==> config.mk <==
export PLATFORM = asap7
export DESIGN_NAME = multi_cycle_ctrl
export DESIGN_NICKNAME = d
export VERILOG_FILES = /design/src/rtl/multi_cycle_ctrl.sv
export SDC_FILE = /design/constraint.sdc
export NUM_CORES = 1
export LEC_CHECK = 0
export BUFFER_PORTS_ARGS = -buffer_cell BUFx4_ASAP7_75t_R
export CORE_AREA = 0.8 0.8 4.9 5.1
export CORNER = TC
export CTS_BUF_LIST = BUFx4_ASAP7_75t_R BUFx8_ASAP7_75t_R
export CTS_CLUSTER_DIAMETER = 10
export DETAILED_ROUTE_END_ITERATION = 7
export DIE_AREA = 0 0 5.7 5.9
export PLACE_DENSITY = 0.83
export SETUP_SLACK_MARGIN = 20.0
export SYNTH_ARGS = -nofsm -noshare
export SYNTH_HDL_FRONTEND = slang
export SYNTH_SLANG_ARGS = --single-unit
==> constraint.sdc <==
# times in ps, capacitances in fF
create_clock -name clk -period 600 [get_ports clk]
set_input_delay 120 -clock clk [delete_from_list [all_inputs] [get_ports clk]]
set_output_delay 120 -clock clk [all_outputs]
set_load 1 [all_outputs]
==> src/rtl/multi_cycle_ctrl.sv <==
// multi_cycle_ctrl: main control FSM of the multi-cycle RV32I core.
// Walks one instruction at a time through IF -> ID -> EX -> (MEM) -> (WB)
// and drives the memory handshakes, write enables and datapath selects.
// Optional performance counters are enabled with the MCTRL_PERF_EN macro.
module multi_cycle_ctrl (
    input  logic       clk,
    input  logic       rst_n,
    input  logic [6:0] opcode,
    input  logic       br_taken,
    output logic       imem_req,
    input  logic       imem_ack,
    output logic       dmem_req,
    output logic       dmem_we,
    input  logic       dmem_ack,
    output logic       ir_we,
    output logic       pc_we,
    output logic [1:0] pc_sel,
    output logic       rf_we,
    output logic [1:0] wb_sel,
    output logic       alu_a_sel,
    output logic       alu_b_sel,
    output logic [2:0] state,
    output logic       illegal
`ifdef MCTRL_PERF_EN
    ,
    output logic [31:0] cycle_cnt,
    output logic [31:0] instret_cnt
`endif
);

    typedef enum logic [2:0] {
        S_IF   = 3'd0,
        S_ID   = 3'd1,
        S_EX   = 3'd2,
        S_MEM  = 3'd3,
        S_WB   = 3'd4,
        S_TRAP = 3'd5
    } state_e;

    localparam logic [6:0] OP_R     = 7'b0110011;
    localparam logic [6:0] OP_I     = 7'b0010011;
    localparam logic [6:0] OP_L     = 7'b0000011;
    localparam logic [6:0] OP_S     = 7'b0100011;
    localparam logic [6:0] OP_B     = 7'b1100011;
    localparam logic [6:0] OP_JAL   = 7'b1101111;
    localparam logic [6:0] OP_JALR  = 7'b1100111;
    localparam logic [6:0] OP_LUI   = 7'b0110111;
    localparam logic [6:0] OP_AUIPC = 7'b0010111;

    state_e r_state;
    state_e w_next;

    logic w_is_r, w_is_i, w_is_l, w_is_s, w_is_b;
    logic w_is_jal, w_is_jalr, w_is_lui, w_is_auipc, w_supported;

    // Instruction class flags from the IR opcode field.
    always_comb begin
        w_is_r      = (opcode == OP_R);
        w_is_i      = (opcode == OP_I);
        w_is_l      = (opcode == OP_L);
        w_is_s      = (opcode == OP_S);
        w_is_b      = (opcode == OP_B);
        w_is_jal    = (opcode == OP_JAL);
        w_is_jalr   = (opcode == OP_JALR);
        w_is_lui    = (opcode == OP_LUI);
        w_is_auipc  = (opcode == OP_AUIPC);
        w_supported = w_is_r | w_is_i | w_is_l | w_is_s | w_is_b |
                      w_is_jal | w_is_jalr | w_is_lui | w_is_auipc;
    end

    // State register; reset forces the fetch state, abandoning any request.
    always_ff @(posedge clk) begin
        // NOTE: reset is synchronous (sampled only at the clock edge), and all
        // state updates use non-blocking assignment so every flop sees
        // pre-edge values.
        if (!rst_n) begin
            r_state <= S_IF;
        end else begin
            r_state <= w_next;
        end
    end

    // Next-state logic and all control outputs, decoded from state, opcode and acks.
    always_comb begin
        // NOTE: every output gets a default before the case statement so no
        // path leaves a signal unassigned and no latch is inferred.
        w_next    = r_state;
        imem_req  = 1'b0;
        dmem_req  = 1'b0;
        dmem_we   = 1'b0;
        ir_we     = 1'b0;
        pc_we     = 1'b0;
        pc_sel    = 2'd0;
        rf_we     = 1'b0;
        illegal   = 1'b0;

        // Datapath selects follow the opcode in every state; they only
        // matter in EX/MEM/WB.
        alu_a_sel = w_is_auipc;
        alu_b_sel = w_is_i | w_is_l | w_is_s | w_is_jalr | w_is_auipc;
        if (w_is_l) begin
            wb_sel = 2'd1;
        end else if (w_is_jal || w_is_jalr) begin
            wb_sel = 2'd2;
        end else if (w_is_lui) begin
            wb_sel = 2'd3;
        end else begin
            wb_sel = 2'd0;
        end

        case (r_state)
            S_IF: begin
                imem_req = 1'b1;
                if (imem_ack) begin
                    ir_we  = 1'b1;
                    w_next = S_ID;
                end
            end
            S_ID: begin
                w_next = w_supported ? S_EX : S_TRAP;
            end
            S_EX: begin
                if (w_is_b) begin
                    // Branches retire here: pc_we is their single PC update.
                    pc_we  = 1'b1;
                    pc_sel = br_taken ? 2'd1 : 2'd0;
                    w_next = S_IF;
                end else if (w_is_l || w_is_s) begin
                    w_next = S_MEM;
                end else begin
                    w_next = S_WB;
                end
            end
            S_MEM: begin
                dmem_req = 1'b1;
                dmem_we  = w_is_s;
                if (dmem_ack) begin
                    if (w_is_s) begin
                        // Stores have no writeback, so they retire on the ack.
                        pc_we  = 1'b1;
                        w_next = S_IF;
                    end else begin
                        w_next = S_WB;
                    end
                end
            end
            S_WB: begin
                rf_we  = 1'b1;
                pc_we  = 1'b1;
                if (w_is_jal) begin
                    pc_sel = 2'd1;
                end else if (w_is_jalr) begin
                    pc_sel = 2'd2;
                end
                w_next = S_IF;
            end
            S_TRAP: begin
                // Sticky until reset; every enable and request stays low.
                illegal = 1'b1;
                w_next  = S_TRAP;
            end
            default: begin
                // Unused encodings recover to fetch.
                w_next = S_IF;
            end
        endcase
    end

    assign state = r_state;

`ifdef MCTRL_PERF_EN
    logic [31:0] r_cycle_cnt;
    logic [31:0] r_instret_cnt;

    // Cycle and retired-instruction counters; both freeze while trapped.
    always_ff @(posedge clk) begin
        if (!rst_n) begin
            r_cycle_cnt   <= 32'd0;
            r_instret_cnt <= 32'd0;
        end else if (r_state != S_TRAP) begin
            r_cycle_cnt <= r_cycle_cnt + 32'd1;
            if (pc_we) begin
                r_instret_cnt <= r_instret_cnt + 32'd1;
            end
        end
    end

    assign cycle_cnt   = r_cycle_cnt;
    assign instret_cnt = r_instret_cnt;
`endif

endmodule

==> results of run 1 <==
[area by class of cell]
type | count | area [um2] | area share, %
inverter | 11 | 0.554 | 4.77
tap | 30 | 0.875 | 7.54
sequential | 3 | 0.875 | 7.54
timing repair buffer | 27 | 2.76 | 23.7
multi-input combinational | 53 | 6.14 | 52.9
clock buffer | 4 | 0.408 | 3.52
[cells by family after synthesis]
group           count (synthesis)  share of synthesized area, %
buf+inv                        17                          14.4
simple gates                   41                          52.8
compound gates                 11                          20.5
fa+ha+maj                       1                          1.60
flops                           3                          10.7
[worst paths after layout]
path | slack (ps) | end | cells past startpoint | start
worst max register to register | 381 | state[2]$_SDFFE_PN0P_ | 4 | state[0]$_SDFFE_PN0P_
worst min-delay path | 98 | state[1]$_SDFFE_PN0P_ | 2 | state[0]$_SDFFE_PN0P_
worst max-delay path | 179 | pc_we | 6 | opcode[0]
worst min register to register | 98 | state[1]$_SDFFE_PN0P_ | 2 | state[0]$_SDFFE_PN0P_
[Yosys cell counts]
library cell	instances	area, um2
BUFx3	3	0.262
OR2x2	1	0.0875
AO21x1	2	0.175
OR5x1	1	0.117
AND2x2	4	0.350
DFFHQNx1	3	0.875
AND4x2	2	0.233
NOR3x1	1	0.160
NOR2x1	5	0.437
INVx1	6	0.262
OA31x2	4	0.875
BUFx2	1	0.0729
AND4x1	4	0.408
NAND2x1	1	0.0875
AND5x2	1	0.292
OR3x1	3	0.262
AND5x1	2	0.233
AO221x2	1	0.160
AND3x1	10	0.875
OR4x2	2	0.233
INVx2	5	0.292
BUFx6f	2	0.292
MAJx2	1	0.131
OR5x2	2	0.262
OA211x2	3	0.350
AO32x1	1	0.117
NOR2x2	1	0.146
AND2x4	1	0.146
[worst max-delay path, stage by stage]
cell     delay, ps
BUFx4           21
AND2x2          26
AND4x1          37
AND5x2          43
AO221x2         29
BUFx4           23
[metal layers]
| metal | vias up | part of all wire, % |
|---|---|---|
| M1 | 322 | - |
| M2 | 413 | 34 |
| M3 | 55 | 51 |
| M4 | 14 | 9.0 |
| M5 | 0 | 5.3 |
| M6 | 0 | 0 |
| M7 | - | 0 |
[power groups by stage]
stage	clock [W]	sequential, W	combinational [W]
final	0.0000152	0.0000147	0.0000443
after detailed placement	0	0.0000149	0.0000443
after global placement	0	0.0000149	0.0000436
after floorplan	0	0.0000126	0.0000344
after CTS	0.0000152	0.0000147	0.0000444
after global routing	0.0000154	0.0000151	0.0000462
[through the flow]
stage	utilization [%]	worst slack, ps	hold slack [ps]	cell area [um2]
6_report	70.8	179	98.4	11.6
5_1_grt	70.8	176	103	11.6
4_1_cts	70.8	179	98.2	11.6
3_5_place_dp	68.3	180	97.7	11.2
3_3_place_gp	68.3	182	98.2	11.2
2_1_floorplan	-	223	91.4	8.19
==> run metrics, run 1 <==
status completed; layer with the highest usage M3; final hold vios 0; Synth Register Bits 3; switching share of total power 36.0%; grt M4 use 1.85%; CP max FO 5; Mapped Area 8.19 um2; Syn Inst Count 73; sw power 0.0000267 W; PD cells 6390 nW/um2; Req. time, crit path 480 ps; M3 routed WL 96 um; Logic pwr share 59.7%; Worst-Margin Slew 70.4 ps; antenna viol nets, final 0; Post-Route WL 188 um; # rows 15; M4 WL 17 um; first-pass GRT wire length 314 um; largest net degree at the start of global routing 10; peak supply drop 2.62 mV; final non-filler cell total 128; RSZ-0062 raised after global routing false; wire length on M2 64 um; Setup CP Type primary input to output port; Filler Cells Inserted 108; WL/cell 1.47 um; internal power 0.0000474 W; grt M3 use 14.8%; HPWL Detailed 156 um; nature of the critical path startpoint primary input; Period Utilization, post-route 70.2%; 1st-iter DRT viols 4; Buffers on Ports 27; routing usage on M2 13.9%; nets 111; die width 5.70 um; Root Driver BUFx4; Final TNS setup 0 ps; GRT Util Overall 7.10%; Core ar. 16.4 um2; Skew-Pair Late Insertion Delay 44 ps; routed vias 804; Final Total Pwr 0.0000742 W; Slew HR 78.0%; die height 5.90 um; Layout Skew 0.595 ps; setup violators final 0; min Tclk post-route 421 ps; most common cell after layout, fill and taps aside BUFx4; DP Cell Count 124; vias in the first global route 772; Final Max Slew Viols 0; post-synth cell types 28; Max clock buf depth 2; clock sinks 3; Seq/Total Area, Yosys 10.7%; max reg flops 3; GRT Residual Overflow 0; routability cong. 0.492; CP Capture Type output port; IO Pins 28; Pre-Repair DR Iteration Count 2; Num CTS Buffers 3; Pleak 11.4 nW; post-CTS sizing 0; effective utilization at floorplan 50.0%; ant diodes 0; most frequent cells in the layout BUFx4, AND3x1, INVx1; proportion of layout cells with a drive suffix above 1 60.2%; Hold Crit Class register to register; Seq pwr share 19.8%; post-CTS setup buffers 0; MaxCap Viol Count 0; Hold Buf Count CTS 0; Layout area overhead 41.6%; Max H-tree Level 1; syn nets 85; Critical Path AT 301 ps; die area 33.6 um2; Ys Warns 1; clock-pin slew on the worst setup and hold paths 11 ps; Vias/cell 6.28; DR DRC count 0; CTS tree built; syn_area_per_cell 0.112 um2; Clk pwr share 20.5%; Max Freq 2370 MHz
Power figures use the tool's default switching activity.
==> run 2: changes to the inputs <==
- CORE_AREA: 0.8 0.8 4.9 5.1 -> default
- CORE_MARGIN: default -> 0.75
- CORE_UTILIZATION: default -> 49
- DIE_AREA: 0 0 5.7 5.9 -> default
- PLACE_DENSITY: 0.83 -> 0.82
- clock period: 600 -> 395 ps (I/O delays scaled with it)
==> run metrics, run 2 (synthesis results as in run 1) <==
post-CTS sizing 0 (unchanged); min Tclk post-route 348 ps; Hold Buf Count CTS 0 (unchanged); 1st-iter DRT viols 15 (+11); Final TNS setup 0 ps (unchanged); Buffers on Ports 27 (unchanged); Hold Crit Class primary input to register; Post-Route WL 178 um (-5.3%); Layout Skew 0.642 ps (+0.0466 ps); Clk pwr share 20.2% (-0.3 points); Pleak 11.4 nW (unchanged); HPWL Detailed 146 um (-6.6%); clock-pin slew on the worst setup and hold paths 10 ps (about the same); status completed; Max clock buf depth 2 (unchanged); final hold vios 0 (unchanged); Final Max Slew Viols 0 (unchanged); most common cell after layout, fill and taps aside BUFx4; MaxCap Viol Count 0 (unchanged); routability cong. 0.517 (+5.1%); ant diodes 0 (unchanged); WL/cell 1.41 um (-3.8%); IO Pins 28 (unchanged); number of buffers and inverters on the critical path 2 (unchanged); Root Driver BUFx4; sw power 0.0000395 W (+48%); Filler Cells Inserted 75 (-31%); Pre-Repair DR Iteration Count 2 (unchanged); nature of the critical path startpoint register; post-CTS setup buffers 0 (unchanged); routed vias 797 (-0.87%); GRT Residual Overflow 0 (unchanged); Slew HR 77.1% (-0.87 points); Reg area 0.875 um2 (unchanged); CP Capture Type output port; switching share of total power 35.4% (-0.63 points); Vias/cell 6.33 (+0.70%); Num CTS Buffers 3 (unchanged); area of the multi-input gates 6.14 um2 (unchanged); DR DRC count 0 (unchanged); setup violators final 0 (unchanged); die height 5.59 um (-5.3%); Seq pwr share 20.3% (+0.5 points); Critical Path AT 269 ps (-32 ps); nets 111 (unchanged); GRT Util Overall 7.48% (+0.38 points); largest net degree at the start of global routing 10 (unchanged); peak supply drop 2.95 mV (+13%); max reg flops 3 (unchanged); # rows 14 (-1); Cell Chain, Critical Path INVx2, AND4x1, AND5x2, AO221x2, BUFx4; r2r setup slk 178 ps (-203 ps); Skew-Pair Late Insertion Delay 43 ps (about the same); PD cells 9660 nW/um2 (+51%); Max H-tree Level 1 (unchanged); CP max FO 6 (+1); die width 5.59 um (-1.9%); vias in the first global route 773 (+0.13%); most frequent cells in the layout BUFx4, AND3x1, INVx1; Worst-Margin Slew 73.2 ps (+2.78 ps); first-pass GRT wire length 294 um (-6.4%); effective utilization at floorplan 53.5% (+3.6 points); Setup CP Type register to output port; final non-filler cell total 126 (-1.6%); Max Freq 2880 MHz; Period Utilization, post-route 88.0%; top cell family by delay on the critical path simple AND/OR/NAND/NOR gates; CP max stage cell DFFHQNx1; RSZ-0062 raised after global routing false; proportion of layout cells with a drive suffix above 1 60.2% (unchanged); max incr delay on CP 66 ps (+23 ps); clock sinks 3 (unchanged); Core ar. 15.3 um2 (-6.7%); Req. time, crit path 316 ps (-164 ps); die area 31.2 um2 (-7.1%); Logic pwr share 59.5% (-0.2 points); DP Cell Count 122 (-1.6%); CTS tree built; antenna viol nets, final 0 (unchanged); internal power 0.0000720 W (+52%); Layout area overhead 40.9%
## run 2: cell counts in the layout (fill, tap and decap cells not counted)
Identical to the previous run, type by type.
## run 2: cell type report
type                            instances  share of cell area [%]
Tap cell                               28                    7.07
Inverter                               11                    4.80
Sequential cell                         3                    7.58
Multi-Input combinational cell         53                    53.2
Clock buffer                            4                    3.54
Timing Repair Buffer                   27                    23.9
## run 2: metal layers
metal	GRT usage, %	routed length, um	vias to the layer above
M4	2.08	14	15
M2	15.2	65	408
M6	0	0	0
M3	16.5	90	52
M5	2.17	7	0
M7	0	0	-
M1	-	-	322
## run 2: stage by stage
| stage | instance area [um2] | util [%] | hold WS [ps] | total power (W) | setup WS [ps] |
|---|---|---|---|---|---|
| 5_1_grt | 11.5 | 75.4 | 94.8 | 0.000116 | 39.8 |
| 3_5_place_dp | 11.1 | 72.8 | 98.9 | 0.0000897 | 58.1 |
| 3_3_place_gp | 11.1 | 72.8 | 101 | 0.0000897 | 59.0 |
| 6_report | 11.5 | 75.4 | 91.9 | 0.000112 | 47.3 |
| 2_1_floorplan | 8.19 | - | 91.4 | 0.0000714 | 99.6 |
| 4_1_cts | 11.5 | 75.4 | 91.9 | 0.000112 | 46.9 |
## run 2: power groups by stage
stage                     Clock (W)  Combinational (W)  Sequential, W
after CTS                 0.0000226          0.0000670      0.0000228
after global placement            0          0.0000666      0.0000231
after floorplan                   0          0.0000523      0.0000191
after detailed placement          0          0.0000669      0.0000228
final                     0.0000225          0.0000663      0.0000227
after global routing      0.0000230          0.0000700      0.0000233
## run 2: final timing paths
| check | to | depth (start not counted) | from |
|---|---|---|---|
| worst min-delay path | state[2]$_SDFFE_PN0P_ | 4 | rst_n |
| worst max-delay path | pc_we | 5 | state[1]$_SDFFE_PN0P_ |
| worst max register to register | state[2]$_SDFFE_PN0P_ | 4 | state[0]$_SDFFE_PN0P_ |
| worst min register to register | state[1]$_SDFFE_PN0P_ | 2 | state[0]$_SDFFE_PN0P_ |
## run 2: worst register-to-register path, stage delays in order (launching register included)
cell and delay (ps):
DFFHQNx1 66, INVx2 28, AND3x1 33, AND5x1 46
OA31x2 32
